==> src/rtl/multicycle_control_fsm.sv <==
// Main sequencer of the multicycle RV32I-subset core.
// Steps FETCH/DECODE/EXEC/MEM/WB, drives datapath controls, traps.
module multicycle_control_fsm #(
  parameter int MEM_TIMEOUT = 64
) (
  input  logic        clk,
  input  logic        rst,
  input  logic [31:0] instr,
  input  logic        zero,
  input  logic        mem_ready,
  output logic        mem_req,
  output logic        mem_we,
  output logic        adr_src,
  output logic        ir_we,
  output logic        pc_we,
  output logic        reg_we,
  output logic [1:0]  alu_src_a,
  output logic [1:0]  alu_src_b,
  output logic [1:0]  result_src,
  output logic        ALUD,
  output logic [2:0]  F,
  output logic        trap,
  output logic [1:0]  trap_cause
);

  localparam int CW = $clog2(MEM_TIMEOUT);
  localparam logic [CW-1:0] LAST = CW'(MEM_TIMEOUT - 1);

  localparam logic [6:0] OP_LW   = 7'b0000011;
  localparam logic [6:0] OP_SW   = 7'b0100011;
  localparam logic [6:0] OP_R    = 7'b0110011;
  localparam logic [6:0] OP_I    = 7'b0010011;
  localparam logic [6:0] OP_BR   = 7'b1100011;
  localparam logic [6:0] OP_JAL  = 7'b1101111;
  localparam logic [6:0] F7_Z    = 7'b0000000;
  localparam logic [6:0] F7_ALT  = 7'b0100000;

  typedef enum logic [3:0] {
    S_RST,
    S_FETCH,
    S_DECODE,
    S_MEMADR,
    S_MEMREAD,
    S_MEMWB,
    S_MEMWRITE,
    S_EXECR,
    S_EXECI,
    S_ALUWB,
    S_BEQ,
    S_JAL,
    S_TRAP
  } state_t;

  state_t          r_state;
  state_t          w_next;
  logic [CW-1:0]   r_wait;
  logic            r_trap;
  logic [1:0]      r_cause;
  logic [1:0]      w_cause;

  logic [6:0]      w_op;
  logic [2:0]      w_f3;
  logic [6:0]      w_f7;
  logic            w_f3_base;
  logic            w_r_ok;
  logic            w_i_ok;
  logic            w_last;
  logic [2:0]      w_fmap;
  logic            w_unused_bits;

  assign w_op  = instr[6:0];
  assign w_f3  = instr[14:12];
  assign w_f7  = instr[31:25];
  assign w_unused_bits = ^{instr[24:15], instr[11:7]};

  // ADD/XOR/AND share funct3 legality; SRA needs the alternate funct7
  assign w_f3_base = (w_f3 == 3'b000) ||
                     (w_f3 == 3'b100) ||
                     (w_f3 == 3'b111);
  assign w_r_ok = (w_f3_base && w_f7 == F7_Z) ||
                  (w_f3 == 3'b101 && w_f7 == F7_ALT);
  assign w_i_ok = w_f3_base ||
                  (w_f3 == 3'b101 && w_f7 == F7_ALT);
  assign w_last = (r_wait == LAST);
  assign trap       = r_trap;
  assign trap_cause = r_cause;

  // funct3 to 2-bit ALU op remap used in the EXEC states
  always_comb begin
    w_fmap = 3'b000;
    unique case (w_f3)
      3'b100:  w_fmap = 3'b001;
      3'b111:  w_fmap = 3'b010;
      3'b101:  w_fmap = 3'b011;
      default: w_fmap = 3'b000;
    endcase
  end

  // state register
  always_ff @(posedge clk) begin
    if (rst) r_state <= S_RST;
    else     r_state <= w_next;
  end

  // memory wait counter, cleared whenever the state moves
  always_ff @(posedge clk) begin
    if (rst)
      r_wait <= '0;
    else if (w_next != r_state)
      r_wait <= '0;
    else if (mem_req && !mem_ready)
      r_wait <= r_wait + CW'(1);
  end

  // sticky trap flag and cause, captured on entry to TRAP
  always_ff @(posedge clk) begin
    if (rst) begin
      r_trap  <= 1'b0;
      r_cause <= 2'b00;
    end else if (r_state != S_TRAP && w_next == S_TRAP) begin
      r_trap  <= 1'b1;
      r_cause <= w_cause;
    end
  end

  // next-state and datapath control decode
  always_comb begin
    w_next     = r_state;
    w_cause    = 2'b00;
    mem_req    = 1'b0;
    mem_we     = 1'b0;
    adr_src    = 1'b0;
    ir_we      = 1'b0;
    pc_we      = 1'b0;
    reg_we     = 1'b0;
    alu_src_a  = 2'b00;
    alu_src_b  = 2'b00;
    result_src = 2'b00;
    ALUD       = 1'b0;
    F          = 3'b000;
    unique case (r_state)
      S_RST: w_next = S_FETCH;
      S_FETCH: begin
        mem_req    = 1'b1;
        alu_src_b  = 2'b10;
        result_src = 2'b10;
        if (mem_ready) begin
          ir_we  = 1'b1;
          pc_we  = 1'b1;
          w_next = S_DECODE;
        end else if (w_last) begin
          w_next  = S_TRAP;
          w_cause = 2'b10;
        end
      end
      S_DECODE: begin
        alu_src_a = 2'b01;
        alu_src_b = 2'b01;
        unique case (1'b1)
          (w_op == OP_LW),
          (w_op == OP_SW):
            w_next = S_MEMADR;
          (w_op == OP_R && w_r_ok):
            w_next = S_EXECR;
          (w_op == OP_I && w_i_ok):
            w_next = S_EXECI;
          (w_op == OP_BR && w_f3 == 3'b000):
            w_next = S_BEQ;
          (w_op == OP_JAL):
            w_next = S_JAL;
          default: begin
            w_next  = S_TRAP;
            w_cause = 2'b01;
          end
        endcase
      end
      S_MEMADR: begin
        alu_src_a = 2'b10;
        alu_src_b = 2'b01;
        w_next = (w_op == OP_LW) ? S_MEMREAD
                                 : S_MEMWRITE;
      end
      S_MEMREAD: begin
        mem_req = 1'b1;
        adr_src = 1'b1;
        if (mem_ready) begin
          w_next = S_MEMWB;
        end else if (w_last) begin
          w_next  = S_TRAP;
          w_cause = 2'b10;
        end
      end
      S_MEMWB: begin
        reg_we     = 1'b1;
        result_src = 2'b01;
        w_next     = S_FETCH;
      end
      S_MEMWRITE: begin
        mem_req = 1'b1;
        mem_we  = 1'b1;
        adr_src = 1'b1;
        if (mem_ready) begin
          w_next = S_FETCH;
        end else if (w_last) begin
          w_next  = S_TRAP;
          w_cause = 2'b10;
        end
      end
      S_EXECR: begin
        alu_src_a = 2'b10;
        alu_src_b = 2'b00;
        ALUD      = 1'b1;
        F         = w_fmap;
        w_next    = S_ALUWB;
      end
      S_EXECI: begin
        alu_src_a = 2'b10;
        alu_src_b = 2'b01;
        ALUD      = 1'b1;
        F         = w_fmap;
        w_next    = S_ALUWB;
      end
      S_ALUWB: begin
        reg_we = 1'b1;
        w_next = S_FETCH;
      end
      S_BEQ: begin
        alu_src_a = 2'b10;
        alu_src_b = 2'b00;
        ALUD      = 1'b1;
        F         = 3'b001;
        pc_we     = zero;
        w_next    = S_FETCH;
      end
      S_JAL: begin
        alu_src_a = 2'b01;
        alu_src_b = 2'b10;
        pc_we     = 1'b1;
        w_next    = S_ALUWB;
      end
      S_TRAP: w_next = S_TRAP;
      default: w_next = S_RST;
    endcase
    // a reset cycle never commits architectural state
    if (rst) begin
      ir_we  = 1'b0;
      pc_we  = 1'b0;
      reg_we = 1'b0;
      mem_we = 1'b0;
    end
  end

endmodule

==> config.mk <==
export PLATFORM = asap7
export DESIGN_NAME = multicycle_control_fsm
export DESIGN_NICKNAME = d
export VERILOG_FILES = /design/src/rtl/multicycle_control_fsm.sv
export SDC_FILE = /design/constraint.sdc
export NUM_CORES = 1
export LEC_CHECK = 0
export BUFFER_PORTS_ARGS = -buffer_cell BUFx4_ASAP7_75t_R
export CORE_MARGIN = 3
export CORE_UTILIZATION = 51
export CORNER = WC
export CTS_BUF_LIST = BUFx4_ASAP7_75t_R BUFx8_ASAP7_75t_R BUFx16f_ASAP7_75t_R
export DETAILED_ROUTE_END_ITERATION = 7
export HOLD_SLACK_MARGIN = 12.0
export PLACE_DENSITY = 0.81
export SLEW_MARGIN = 10
export SYNTH_ARGS = -nofsm -noshare
export SYNTH_HDL_FRONTEND = slang
export SYNTH_SLANG_ARGS = --single-unit
==> constraint.sdc <==
# times in ps, capacitances in fF
create_clock -name clk -period 640 [get_ports clk]
set_clock_uncertainty 5 [all_clocks]
set_input_delay 32 -clock clk [delete_from_list [all_inputs] [get_ports clk]]
set_output_delay 32 -clock clk [all_outputs]
set_load 1 [all_outputs]
# [Word level (Yosys, flattened, before mapping)]
# Cells that the tools add are included.
[classes] add_sub_neg=1 n_eq_ne=26 muxes=28 n_reduce_logical=29
[ops] op="$pmux W4 S8" count=1
[ops] op="$eq A4 B4 Y1 const B" count=6
[ops] op="$eq A7 B6 Y1 const B" count=3
[ops] op="$pmux W2 S2" count=5
[ops] op="$pmux W4 S5" count=1
[ops] op="$eq A4 B3 Y1 const B" count=4
[ops] op="$mux W4" count=4
[ops] op="$eq A7 B7 Y1 const B" count=2
[ops] op="$reduce_or A2 Y1" count=7
[ops] op="$mux W1" count=12
[ops] op="$reduce_or A3 Y1" count=4
[ops] op="$eq A3 B3 Y1 const B" count=3
[ops] op="$eq A4 B2 Y1 const B" count=2
[ops] op="$reduce_or A4 Y1" count=2
[ops] op="$eq A7 B2 Y1 const B" count=1
[ops] op="$eq A7 B5 Y1 const B" count=1
[ops] op="$logic_and A1 B1 Y1" count=7
[ops] op="$logic_not A7 Y1" count=1
[ops] op="$add A6 B1 Y6 const B" count=1
[ops] op="$eq A6 B6 Y1 const B" count=1
[ops] op="$mux W2" count=3
[ops] op="$pmux W2 S3" count=1
[ops] op="$reduce_or A6 Y1" count=1
[ops] op="$eq A4 B1 Y1 const B" count=1
[ops] op="other kinds (7)" count=10
[totals] ff_bits=13 inputBits=36 out_inout_bits=19 word_cells=88

# [Longest topological paths before layout]
# Gate-level depths: netlist (run 1).
[logic_depth] word_depth=10 depth_mapped=9 depth_no_buf=7

# [Least setup slack after synthesis (run 1)]
# OpenSTA, ideal clock, no wires.
[synth_path] kind="reg2reg" from="reg r_state[2]" to="reg r_wait[0]" t_arrival_ps=465.3 path_slack_ps=142.8 path_stages_with_launch=9 period_less_slack_ps=497.2 path_cell_list="DFFHQNx1 INVx2 AND2x2 OA211x2 AOI211x1 XNOR2x1 AND5x2 OA211x2 BUFx6f"
[synth_via] elab_chain_cells=5
[synth_lines] item="start: declaration" line="54" rtl="state_t r_state;"
[synth_lines] item="start signal: assignment" line="102" rtl="else r_state <= w_next;"
[synth_lines] item="$eq A4 B4 Y1, or another cell as far along" line="141" rtl="unique case (r_state)"
[synth_lines] item="$reduce_or A4 Y1 (no line), or another cell as far along"
[synth_lines] item="$pmux W4 S8" line="141"
[synth_lines] item="$ne A4 B4 Y1" line="109" rtl="else if (w_next != r_state)"
[synth_lines] item="$reduce_or A2 Y1 (no line)"
[synth_lines] item="end signal: assignment" line="112" rtl="r_wait <= r_wait + CW'(1);"
[synth_lines] item="end: declaration" line="56" rtl="logic [CW-1:0] r_wait;"
# Parallel ways exist; a longest one is shown, timed or not.
# A chain may end at the register's enable or synchronous reset.

# [Worst setup path in the final report (run 1)]
[layout_path] from="reg r_state[0]" to="reg r_wait[3]"
# The elaborated chain is that of the path after synthesis.

==> run_results.csv, run 1 <==
group,metric,value,unit
synthesis,ys.flop_type,"DFFHQNx1",
setup_path,rr_startpoint,"r_state[0]",
synthesis,syn_nets,203,
setup_path,cp.required,699,ps
setup_path,reg2regPathDepth,7,
worst_hold_path,holdPathStages,3,
grt,grt_use_total,3.91,%
synthesis,synth.avg_cell_area,0.120,um^2
floorplan,io-pin-count,55,
route,drtAntennaViolNets,0,
grt,grt_max_degree,14,
sta,worst_pin_slew,196,ps
pwr,cellLeakagePower,339,nW
cells_and_area,num_antenna_cells,0,
sta,setup_viol,0,
sta,hold_viol,0,
worst_hold_path,hold_end,"trap",
floorplan,initial_core_util,54.1,%
floorplan,dieArea,150,um^2
route,vias,1614,
placed_design,port_buffers,38,
cells_and_area,layout-drive-gt1-share,46.5,%
cts,cts.clk_slew.worst_paths,26,ps
setup_path,cp-start-kind,"register",
cts,cts_sinks,13,
setup_path,cp_slowest_cell,"DFFHQNx1",
synthesis,async_flop_share,0,%
pwr,pwr-share-seq,34.7,%
sta,drv_slew,0,
sta,slew_headroom,38.8,%
cts,cts_tree,"done",
cells_and_area,final_common_cell,"BUFx4",
setup_path,path_cells,"INVx1 -> OR3x1 -> AOI21x1 -> AOI211x1 -> XNOR2x1 -> AND5x2 -> OA211x2",
route,drt_iter0_markers,40,
route,drc,0,
setup_path,crit_path_end_kind,"register",
setup_path,critPathMaxFanout,9,
synthesis,yosysTopAreaCell,"DFFHQNx1",
outcome,outcome,"completed",
cells_and_area,nNetsFinal,235,
synthesis,yosysUniqueCellTypes,44,
synthesis,ys_top_cells_by_area,"DFFHQNx1 (19%), AO21x1 (6.1%), BUFx6f (5.8%)",
cells_and_area,final_area,23.9,um^2
setup_path,r2r-end,"r_wait[3]",
floorplan,rows,22,
cts,cts-root-buf,"BUFx4",
cts,clockBufferDepth,2,
setup_path,rrSetupSlack,98,ps
sta,fin_tns_setup,0,ps
job,cap_violations,0,
synthesis,yosysSeqAreaShare,19.0,%
pwr,switchingPower,0.0210,mW
sta,final.period_utilization,84.7,%
pwr,swShare,32.0,%
cts,insertion_delay,69,ps
floorplan,chipWidth,12.3,um
pwr,powerDensity,2750,nW/um^2
placed_design,gp_congestion,0.523,
cells_and_area,syn_to_final_growth,19.7,%
pwr,p_int,0.0445,mW
worst_hold_path,hold_path_class,"input pin to register",
setup_path,path_class,"register to register",
pwr,comb_power_share,42.9,%
pwr,clockPowerShare,22.3,%
cells_and_area,final_cell_mix,"BUFx4 (42), INVx1 (17), AO21x1 (14), AND3x1 (13), DFFHQNx1 (13)",
cts,htreeDepth,1,
synthesis,syn_inst,167,
setup_path,max_stage_delay,126,ps
floorplan,die-height,12.3,um
setup_path,cp.arrival,602,ps
grt,grt_pass1_wl,759,um
floorplan,coreArea,36.9,um^2
route,routed_wl,485,um
synthesis,syn-cell-area,20.0,um^2
sta,post-route-min-period,542,ps
synthesis,ys_seq_elements,13,
grt,grt_pass1_vias,1596,
sta,rsz0062_at_grt,"no",
synthesis,ys_warn_count,1,
placed_design,dpl.hpwl,417,um
synthesis,synth_top_area_share,19.0,%
grt,overflow,0,
worst_hold_path,hold_path_startpoint,"rst",
cts,cts_inserted_buffers,3,
route,via_per_inst,6.67,
pwr,ir_drop,0.811,mV
placed_design,dpl_cell_area,23.4,um^2
sta,fmax,1840,MHz
route,drtPass1Iterations,2,
route,avgRoutedWirePerCell,2.00,um
==> worst max-delay path: cells and delay by family, from the launching register on <==
kind                      cells  cell delay [ps]
AOI/OAI and AO/OA             3              151
and+or+nand+nor               2              134
DFF                           1              126
buffers and inverters         1               68
xor gates and xnor gates      1               51
==> how the worst max path moves through the flow <==
stage,startpoint,end,slack (ps),cells past startpoint
global route,r_state[0],r_wait[3],84,7
global placement,r_state[2],r_wait[5],109,7
floorplan,r_state[2],r_wait[0],143,8
CTS,r_state[0],r_wait[3],103,7
detailed placement,r_state[2],r_wait[5],104,7
finish,r_state[0],r_wait[3],98,7
==> cell families (layout without fill, tap and decap cells) <==
logic type	count (synthesis)	in the layout	synth area share [%]
AOI/OAI and AO/OA	44	44	25.4
xor gates and xnor gates	8	8	6.57
buffers and inverters	34	65	14.1
DFF	13	13	19.0
other	1	1	0.219
and+or+nand+nor	67	67	34.7
==> what timing repair did <==
action / CTS / global route
resized for setup: 0 / 0
setup buffers: 0 / 0
hold endpoints to repair: 6 / 0
hold buffers: 1 / 0
==> state kept, by name (all words and copies together) (netlist names) <==
register / cells
trap: 1
trap_cause: 2
r_wait: 6
r_state: 4
==> power by group through the flow <==
| stage | combinational, mW | clock (mW) | sequential, mW |
|---|---|---|---|
| after floorplan | 0.0222 | 0 | 0.0221 |
| after global placement | 0.0277 | 0 | 0.0235 |
| after detailed placement | 0.0282 | 0 | 0.0235 |
| after CTS | 0.0284 | 0.0147 | 0.0229 |
| after global routing | 0.0297 | 0.0154 | 0.0230 |
| final | 0.0283 | 0.0147 | 0.0229 |
==> layer usage <==
metal	part of all wire, %	routed length (um)	track usage [%]
M7	0	0	0
M3	43	207	7.13
M2	29	142	6.34
M6	0	0	0
M5	9.9	48	2.68
M4	18	86	3.29
==> layout make-up <==
cell class,instances,area (um^2)
repair buffers,42,4.17
inverters,19,0.889
fillers,200,13.0
clock buffers,4,0.408
flip-flops and latches,13,3.79
tie cells,1,0.0437
well taps,44,1.28
multi-input cells,119,13.3
==> Yosys cell counts, types with 2 or more instances <==
library cell	number
AOI21x1	5
OA211x2	7
AO21x1	14
OR3x1	2
BUFx2	3
AND4x1	2
NOR2x1	8
INVx1	17
AND2x2	11
NAND2x1	7
OA21x2	6
BUFx6f	8
AND3x2	2
OAI21x1	3
NOR3x1	2
XNOR2x2	5
OR2x4	2
AOI211x1	3
AND3x1	13
AND5x1	3
DFFHQNx1	13
OR2x2	4
OR5x1	4
OR4x1	2
AO32x1	2
==> per-stage QoR <==
step           hold WS [ps]  utilization [%]  total power [mW]  cells  setup slack, ps
2_1_floorplan          57.6                -            0.0443    167              143
3_3_place_gp           67.1             63.5            0.0513    237              109
3_5_place_dp           67.5             63.5            0.0517    237              104
4_1_cts                14.0             64.8            0.0659    242              103
5_1_grt                14.2             64.8            0.0681    242             84.1
6_report               13.5             64.8            0.0658    242             97.7
(Power assumes the default switching activity.)
==> run 2: changes to the inputs <==
--- a/config.mk
+++ b/config.mk
@@ -5,14 +5,15 @@
 export SDC_FILE = /design/constraint.sdc
 export NUM_CORES = 1
 export LEC_CHECK = 0
+export ABC_AREA = 1
 export BUFFER_PORTS_ARGS = -buffer_cell BUFx4_ASAP7_75t_R
 export CORE_MARGIN = 3
-export CORE_UTILIZATION = 51
+export CORE_UTILIZATION = 47
 export CORNER = WC
 export CTS_BUF_LIST = BUFx4_ASAP7_75t_R BUFx8_ASAP7_75t_R BUFx16f_ASAP7_75t_R
 export DETAILED_ROUTE_END_ITERATION = 7
 export HOLD_SLACK_MARGIN = 12.0
-export PLACE_DENSITY = 0.81
+export PLACE_DENSITY = 0.79
 export SLEW_MARGIN = 10
 export SYNTH_ARGS = -nofsm -noshare
 export SYNTH_HDL_FRONTEND = slang
==> constraint.sdc (replaced) <==
# times in ps, capacitances in fF
create_clock -name clk -period 440 [get_ports clk]
set_clock_uncertainty 5 [all_clocks]
set_input_delay 22 -clock clk [delete_from_list [all_inputs] [get_ports clk]]
set_output_delay 22 -clock clk [all_outputs]
set_load 1 [all_outputs]
==> run_results.csv, run 2 <==
group,metric,value,unit
outcome,outcome,"finished with violations",
outcome,violations,"negative setup slack",
grt,grt_pass1_wl,782,um
cells_and_area,final_cell_mix,"BUFx4 (38), BUFx2 (38), INVx1 (21), NAND2x1 (20), NOR2x1 (18)",
synthesis,yosysTopAreaCell,"DFFHQNx1",
cells_and_area,nNetsFinal,300,
grt,grt_pass1_vias,1752,
cts,cts-root-buf,"BUFx4",
sta,post-route-min-period,458,ps
cts,clockBufferDepth,2,
sta,rsz0062_at_grt,"yes",
synthesis,async_flop_share,0,%
job,cap_violations,0,
synthesis,ys.flop_type,"DFFHQNx1",
route,drtAntennaViolNets,0,
cells_and_area,num_antenna_cells,0,
synthesis,ys_seq_elements,13,
sta,final.period_utilization,104,%
sta,setup_slack,-18.5,ps
route,routed_wl,478,um
grt,overflow,0,
route,vias,1723,
floorplan,io-pin-count,55,
sta,holdWs,32.1,ps
setup_path,rrSetupSlack,-18,ps
cts,htreeDepth,1,
cts,insertion_delay,70,ps
floorplan,die-height,12.6,um
route,drtPass1Iterations,3,
cells_and_area,instances_no_fill,309,
placed_design,gp_congestion,0.492,
cts,cts.clk_slew.worst_paths,26,ps
synthesis,yosysSeqAreaShare,18.7,%
floorplan,rows,23,
cts,cts_tree,"done",
synthesis,yosysUniqueCellTypes,31,
synthesis,syn_nets,214,
floorplan,dieArea,158,um^2
route,drt_iter0_markers,15,
sta,fin_tns_setup,-124,ps
placed_design,port_buffers,38,
synthesis,synth_top_area_share,18.7,%
sta,fmax,2180,MHz
pwr,comb_power_share,66.7,%
synthesis,syn_inst,178,
sta,setup_viol,9,
synthesis,ys_top_cells_by_area,"DFFHQNx1 (19%), NAND2x1 (8.6%), NOR2x1 (7.8%)",
cells_and_area,regMostFlops,"r_wait",
setup_path,cp-start-kind,"register",
sta,hold_viol,0,
route,via_per_inst,5.58,
synthesis,synth.avg_cell_area,0.114,um^2
route,avgRoutedWirePerCell,1.55,um
sta,worst_pin_slew,76.6,ps
cts,cts_sinks,13,
placed_design,dpl.hpwl,420,um
grt,grt_max_degree,8,
floorplan,initial_core_util,50.0,%
route,drc,0,
cts,cts_inserted_buffers,3,
synthesis,synth_most_common_cell,"INVx1",
grt,grt_use_total,3.71,%
sta,drv_slew,0,
cells_and_area,layout-drive-gt1-share,48.3,%
setup_path,critPathMaxFanout,6,
setup_path,cp.arrival,519,ps
pwr,powerDensity,5760,nW/um^2
cells_and_area,syn_to_final_growth,43.7,%
floorplan,coreArea,40.6,um^2
cells_and_area,largest_reg_flops,6,
pwr,cellLeakagePower,431,nW
worst_hold_path,hold_path_class,"input pin to register",
cells_and_area,fillers,226,
setup_path,cp.required,500,ps
pwr,ir_drop,1.99,mV
placed_design,dp.cells,292,
sta,slew_headroom,76.0,%
synthesis,ys_top_cells_by_count,"INVx1 (24), NAND2x1 (20), NOR2x1 (18), DFFHQNx1 (13)",
floorplan,chipWidth,12.6,um
setup_path,path_class,"register to register",
setup_path,crit_path_end_kind,"register",
pwr,swShare,40.5,%
pwr,pwr-share-seq,20.3,%
synthesis,syn-cell-area,20.3,um^2
pwr,switchingPower,0.0681,mW
pwr,p_int,0.0994,mW
pwr,clockPowerShare,13.0,%
synthesis,ys_warn_count,1,
[run 2: cell types whose count changed in the layout (fill, tap and decap cells not counted), sizes merged, moves of 6 or more]
cell | before | now
OA211 | 7 | 0
NOR2 | 8 | 21
NAND2 | 8 | 25
INV | 19 | 27
AND3 | 15 | 9
OAI21 | 3 | 12
BUF | 46 | 91
[run 2: path summary, 6_finish.rpt]
| kind | startpoint | endpoint | cells after the start |
|---|---|---|---|
| min reg2reg | trap | trap | 1 |
| max | r_state[3] | r_wait[3] | 11 |
| max reg2reg | r_state[3] | r_wait[3] | 11 |
| min | rst | trap | 4 |
[run 2: routing by layer]
metal,vias to the layer above,track usage (%),routed length (um)
M7,-,0,0
M6,0,0,0
M5,2,1.22,25
M4,26,3.36,75
M3,79,7.29,224
M2,870,6.33,152
M1,746,-,-
[run 2: cell type report]
class | count | area (um^2) | area share (%)
sequential | 13 | 3.81 | 13.1
timing repair buffer | 87 | 7.90 | 27.1
tap | 46 | 1.34 | 4.60
inverter | 27 | 1.43 | 4.90
clock buffer | 4 | 0.408 | 1.40
multi-input combinational | 131 | 14.2 | 48.8
tie | 1 | 0.0437 | 0.150
[run 2: through the flow]
| step | total power, mW | instance area (um^2) | worst slack [ps] | utilization, % |
|---|---|---|---|---|
| floorplan | 0.105 | 20.3 | -31.3 | - |
| global placement | 0.140 | 27.4 | -21.8 | 67.6 |
| detailed placement | 0.140 | 27.4 | -23.6 | 67.6 |
| CTS | 0.166 | 28.8 | -19.0 | 71.0 |
| global route | 0.175 | 29.1 | -35.3 | 71.8 |
| finish | 0.168 | 29.1 | -18.5 | 71.8 |
[run 2: worst max-delay path: stages (launching register included)]
cell,delay (ps)
DFFHQNx2,108
BUFx6f,41
NAND2x2,24
NOR2x2,30
OAI21x1,33
NOR2x2,26
AOI21x1,25
OAI21x1,33
OAI21x1,27
AOI21x1,23
NAND2x2,44
NOR3x1,29
[run 2: cells by family after synthesis]
kind of cell              after synthesis  share of synthesized area, %
buffers and inverters                  33                          11.1
AOI/OAI and AO/OA                      43                          24.0
other                                   1                         0.216
and+or+nand+nor                        83                          42.1
xor gates and xnor gates                5                          3.95
DFF                                    13                          18.7
[run 2: timing repair]
item | CTS | global route
resized for setup | 7 | 8
pin swaps | 5 | 3
setup buffers | 8 | 3
hold buffers | 2 | 0
endpoints found under the setup margin | 14 | 14
endpoints found under the hold margin | 5 | 0
[run 2: power by group through the flow]
stage | sequential [mW] | combinational (mW) | clock (mW)
after global placement | 0.0353 | 0.104 | 0
after CTS | 0.0342 | 0.110 | 0.0219
after floorplan | 0.0356 | 0.0696 | 0
final | 0.0341 | 0.112 | 0.0217
after global routing | 0.0343 | 0.118 | 0.0228
after detailed placement | 0.0354 | 0.105 | 0
==> run 3: changes to the inputs <==
--- a/config.mk
+++ b/config.mk
@@ -7,13 +7,16 @@
 export LEC_CHECK = 0
 export ABC_AREA = 1
 export BUFFER_PORTS_ARGS = -buffer_cell BUFx4_ASAP7_75t_R
+export CAP_MARGIN = 20
+export CELL_PAD_IN_SITES_DETAIL_PLACEMENT = 0
+export CELL_PAD_IN_SITES_GLOBAL_PLACEMENT = 2
 export CORE_MARGIN = 3
-export CORE_UTILIZATION = 47
+export CORE_UTILIZATION = 27
 export CORNER = WC
 export CTS_BUF_LIST = BUFx4_ASAP7_75t_R BUFx8_ASAP7_75t_R BUFx16f_ASAP7_75t_R
 export DETAILED_ROUTE_END_ITERATION = 7
 export HOLD_SLACK_MARGIN = 12.0
-export PLACE_DENSITY = 0.79
+export PLACE_DENSITY_LB_ADDON = 0.08
 export SLEW_MARGIN = 10
 export SYNTH_ARGS = -nofsm -noshare
 export SYNTH_HDL_FRONTEND = slang
==> run_results.csv, run 3 (same netlist as run 2, synthesis figures left out) <==
group,metric,value,unit
outcome,outcome,"finished with violations",
outcome,violations,"negative setup slack",
grt,use_m3,5.54,%
floorplan,coreArea,72.3,um^2
grt,use_m4,2.69,%
sta,rsz0062_at_grt,"yes",
route,vias,1693,
cells_and_area,regMostFlops,"r_wait",
setup_path,rr_startpoint,"r_state[2]",
cts,cts_sinks,13,
cells_and_area,syn_to_final_growth,44.1,%
floorplan,chipWidth,14.7,um
route,via_per_inst,5.29,
setup_path,cp-start-kind,"register",
grt,overflow,0,
worst_hold_path,holdPathStages,4,
cts,insertion_delay,69,ps
setup_path,reg2regPathDepth,11,
grt,grt_use_total,3.21,%
cts,htreeDepth,1,
floorplan,io-pin-count,55,
grt,grt_pass1_vias,1758,
route,drtAntennaViolNets,0,
floorplan,initial_core_util,28.0,%
route,drt_iter0_markers,21,
pwr,cellLeakagePower,421,nW
pwr,powerDensity,5620,nW/um^2
sta,fin_tns_setup,-97.0,ps
sta,hold_viol,0,
cells_and_area,final_common_cell,"BUFx4",
floorplan,dieArea,215,um^2
cells_and_area,largest_reg_flops,6,
sta,post-route-min-period,458,ps
cells_and_area,layout-drive-gt1-share,46.5,%
floorplan,die-height,14.7,um
setup_path,path_class,"register to primary output",
cts,clockBufferDepth,2,
cells_and_area,fillers,426,
floorplan,rows,31,
cells_and_area,postLayoutCoreUtil,40.4,%
setup_path,critPathMaxFanout,4,
grt,use_m2,6.17,%
setup_path,max_stage_delay,82,ps
job,cap_violations,0,
setup_path,cp.required,413,ps
pwr,ir_drop,1.22,mV
cts,cts-root-buf,"BUFx4",
route,routed_wl,552,um
setup_path,path_buf_inv,4,
cts,cts.clk_slew.worst_paths,25,ps
setup_path,r2r-end,"r_wait[1]",
setup_path,rrSetupSlack,-15,ps
setup_path,crit_path_end_kind,"primary output",
setup_path,crit_family,"compound AO/OA/AOI/OAI gates",
cts,cts_tree,"done",
placed_design,dpl.hpwl,491,um
cells_and_area,final_cell_mix,"BUFx4 (39), BUFx2 (36), INVx1 (22), NAND2x1 (20), NOR2x1 (18)",
worst_hold_path,hold_path_class,"input pin to register",
worst_hold_path,hold_path_startpoint,"rst",
sta,setup_viol,8,
sta,final.period_utilization,104,%
route,avgRoutedWirePerCell,1.73,um
route,drc,0,
sta,slew_headroom,75.0,%
sta,worst_pin_slew,79.9,ps
setup_path,cp.arrival,431,ps
cells_and_area,num_antenna_cells,0,
grt,grt_max_degree,10,
placed_design,gp_congestion,0.533,
sta,drv_slew,0,
cts,cts_inserted_buffers,3,
placed_design,port_buffers,38,
grt,grt_pass1_wl,872,um
worst_hold_path,hold_end,"r_state[0]",
route,drtPass1Iterations,2,
setup_path,path_cells,"BUFx6f -> NAND2x2 -> INVx2 -> BUFx6f -> AO32x1 -> AO21x1 -> AO21x1 -> BUFx4f",
setup_path,cp_slowest_cell,"DFFHQNx1",
grt,top_usage_layer,"M2",
cells_and_area,nNetsFinal,295,
sta,fmax,2180,MHz
sta,setup_slack,-18.2,ps
==> run 3: changes by cell type in the layout (fill, tap and decap cells not counted), sizes merged <==
cell	change
BUF	-5
==> run 3: final cells by class <==
class / instances / area (um^2) / area share [%]
clock buffers: 4 / 0.408 / 1.40
inverters: 27 / 1.41 / 4.84
tie cells: 1 / 0.0437 / 0.150
flip-flops and latches: 13 / 3.79 / 13.0
repair buffers: 82 / 7.54 / 25.8
well taps: 62 / 1.81 / 6.19
multi-input cells: 131 / 14.2 / 48.7
==> run 3: power breakdown <==
part           switching (mW)  internal [mW]  total [mW]
clock network         0.00860         0.0127      0.0213
registers             0.00153         0.0321      0.0336
logic                  0.0576         0.0514       0.109
total                  0.0677         0.0961       0.164
==> run 3: worst max path at each step <==
stage	start	endpoint	slack, ps	depth (start not counted)
after floorplan	r_state[2]	r_wait[0]	-31	12
after global placement	r_state[2]	r_wait[0]	-14	10
after detailed placement	r_state[2]	r_wait[1]	-22	11
after CTS	r_state[3]	r_wait[1]	-18	13
after global routing	r_state[3]	r_wait[0]	-41	13
final	r_state[3]	alu_src_a[1]	-18	8
==> run 3: worst reg2reg max path, stage delays in order (launching register included) <==
cell	delay [ps]
DFFHQNx1	99
BUFx3	45
NAND2x2	25
INVx1	20
AND2x2	35
AO21x1	37
AOI21x1	28
NAND2x2	24
OAI21x1	28
AOI21x1	29
NAND2x2	44
NOR3x1	31
==> run 3: metal layers <==
| layer | routed length [um] | part of all wire [%] | vias to the layer above |
|---|---|---|---|
| M7 | 0 | 0 | - |
| M6 | 0 | 0 | 0 |
| M5 | 38 | 6.9 | 0 |
| M4 | 83 | 15 | 20 |
| M3 | 228 | 41 | 60 |
| M2 | 203 | 37 | 877 |
| M1 | - | - | 736 |
==> run 3: through the flow <==
stage	std cells	hold WS (ps)	worst slack, ps	total power [mW]	cell area (um^2)
after floorplan	178	52.3	-31.3	0.105	20.3
after global placement	308	56.6	-13.5	0.141	28.0
after detailed placement	308	56.8	-22.4	0.141	28.0
after CTS	319	36.8	-17.9	0.166	29.1
after global routing	320	39.8	-40.7	0.173	29.2
final	320	36.6	-18.2	0.164	29.2
==> run 3: timing repair <==
item	4_1_cts	5_1_grt
resized for setup	5	3
hold endpoints to repair	5	0
setup endpoints to repair	13	16
setup buffers	5	1
hold buffers	2	0
pin swaps	4	4
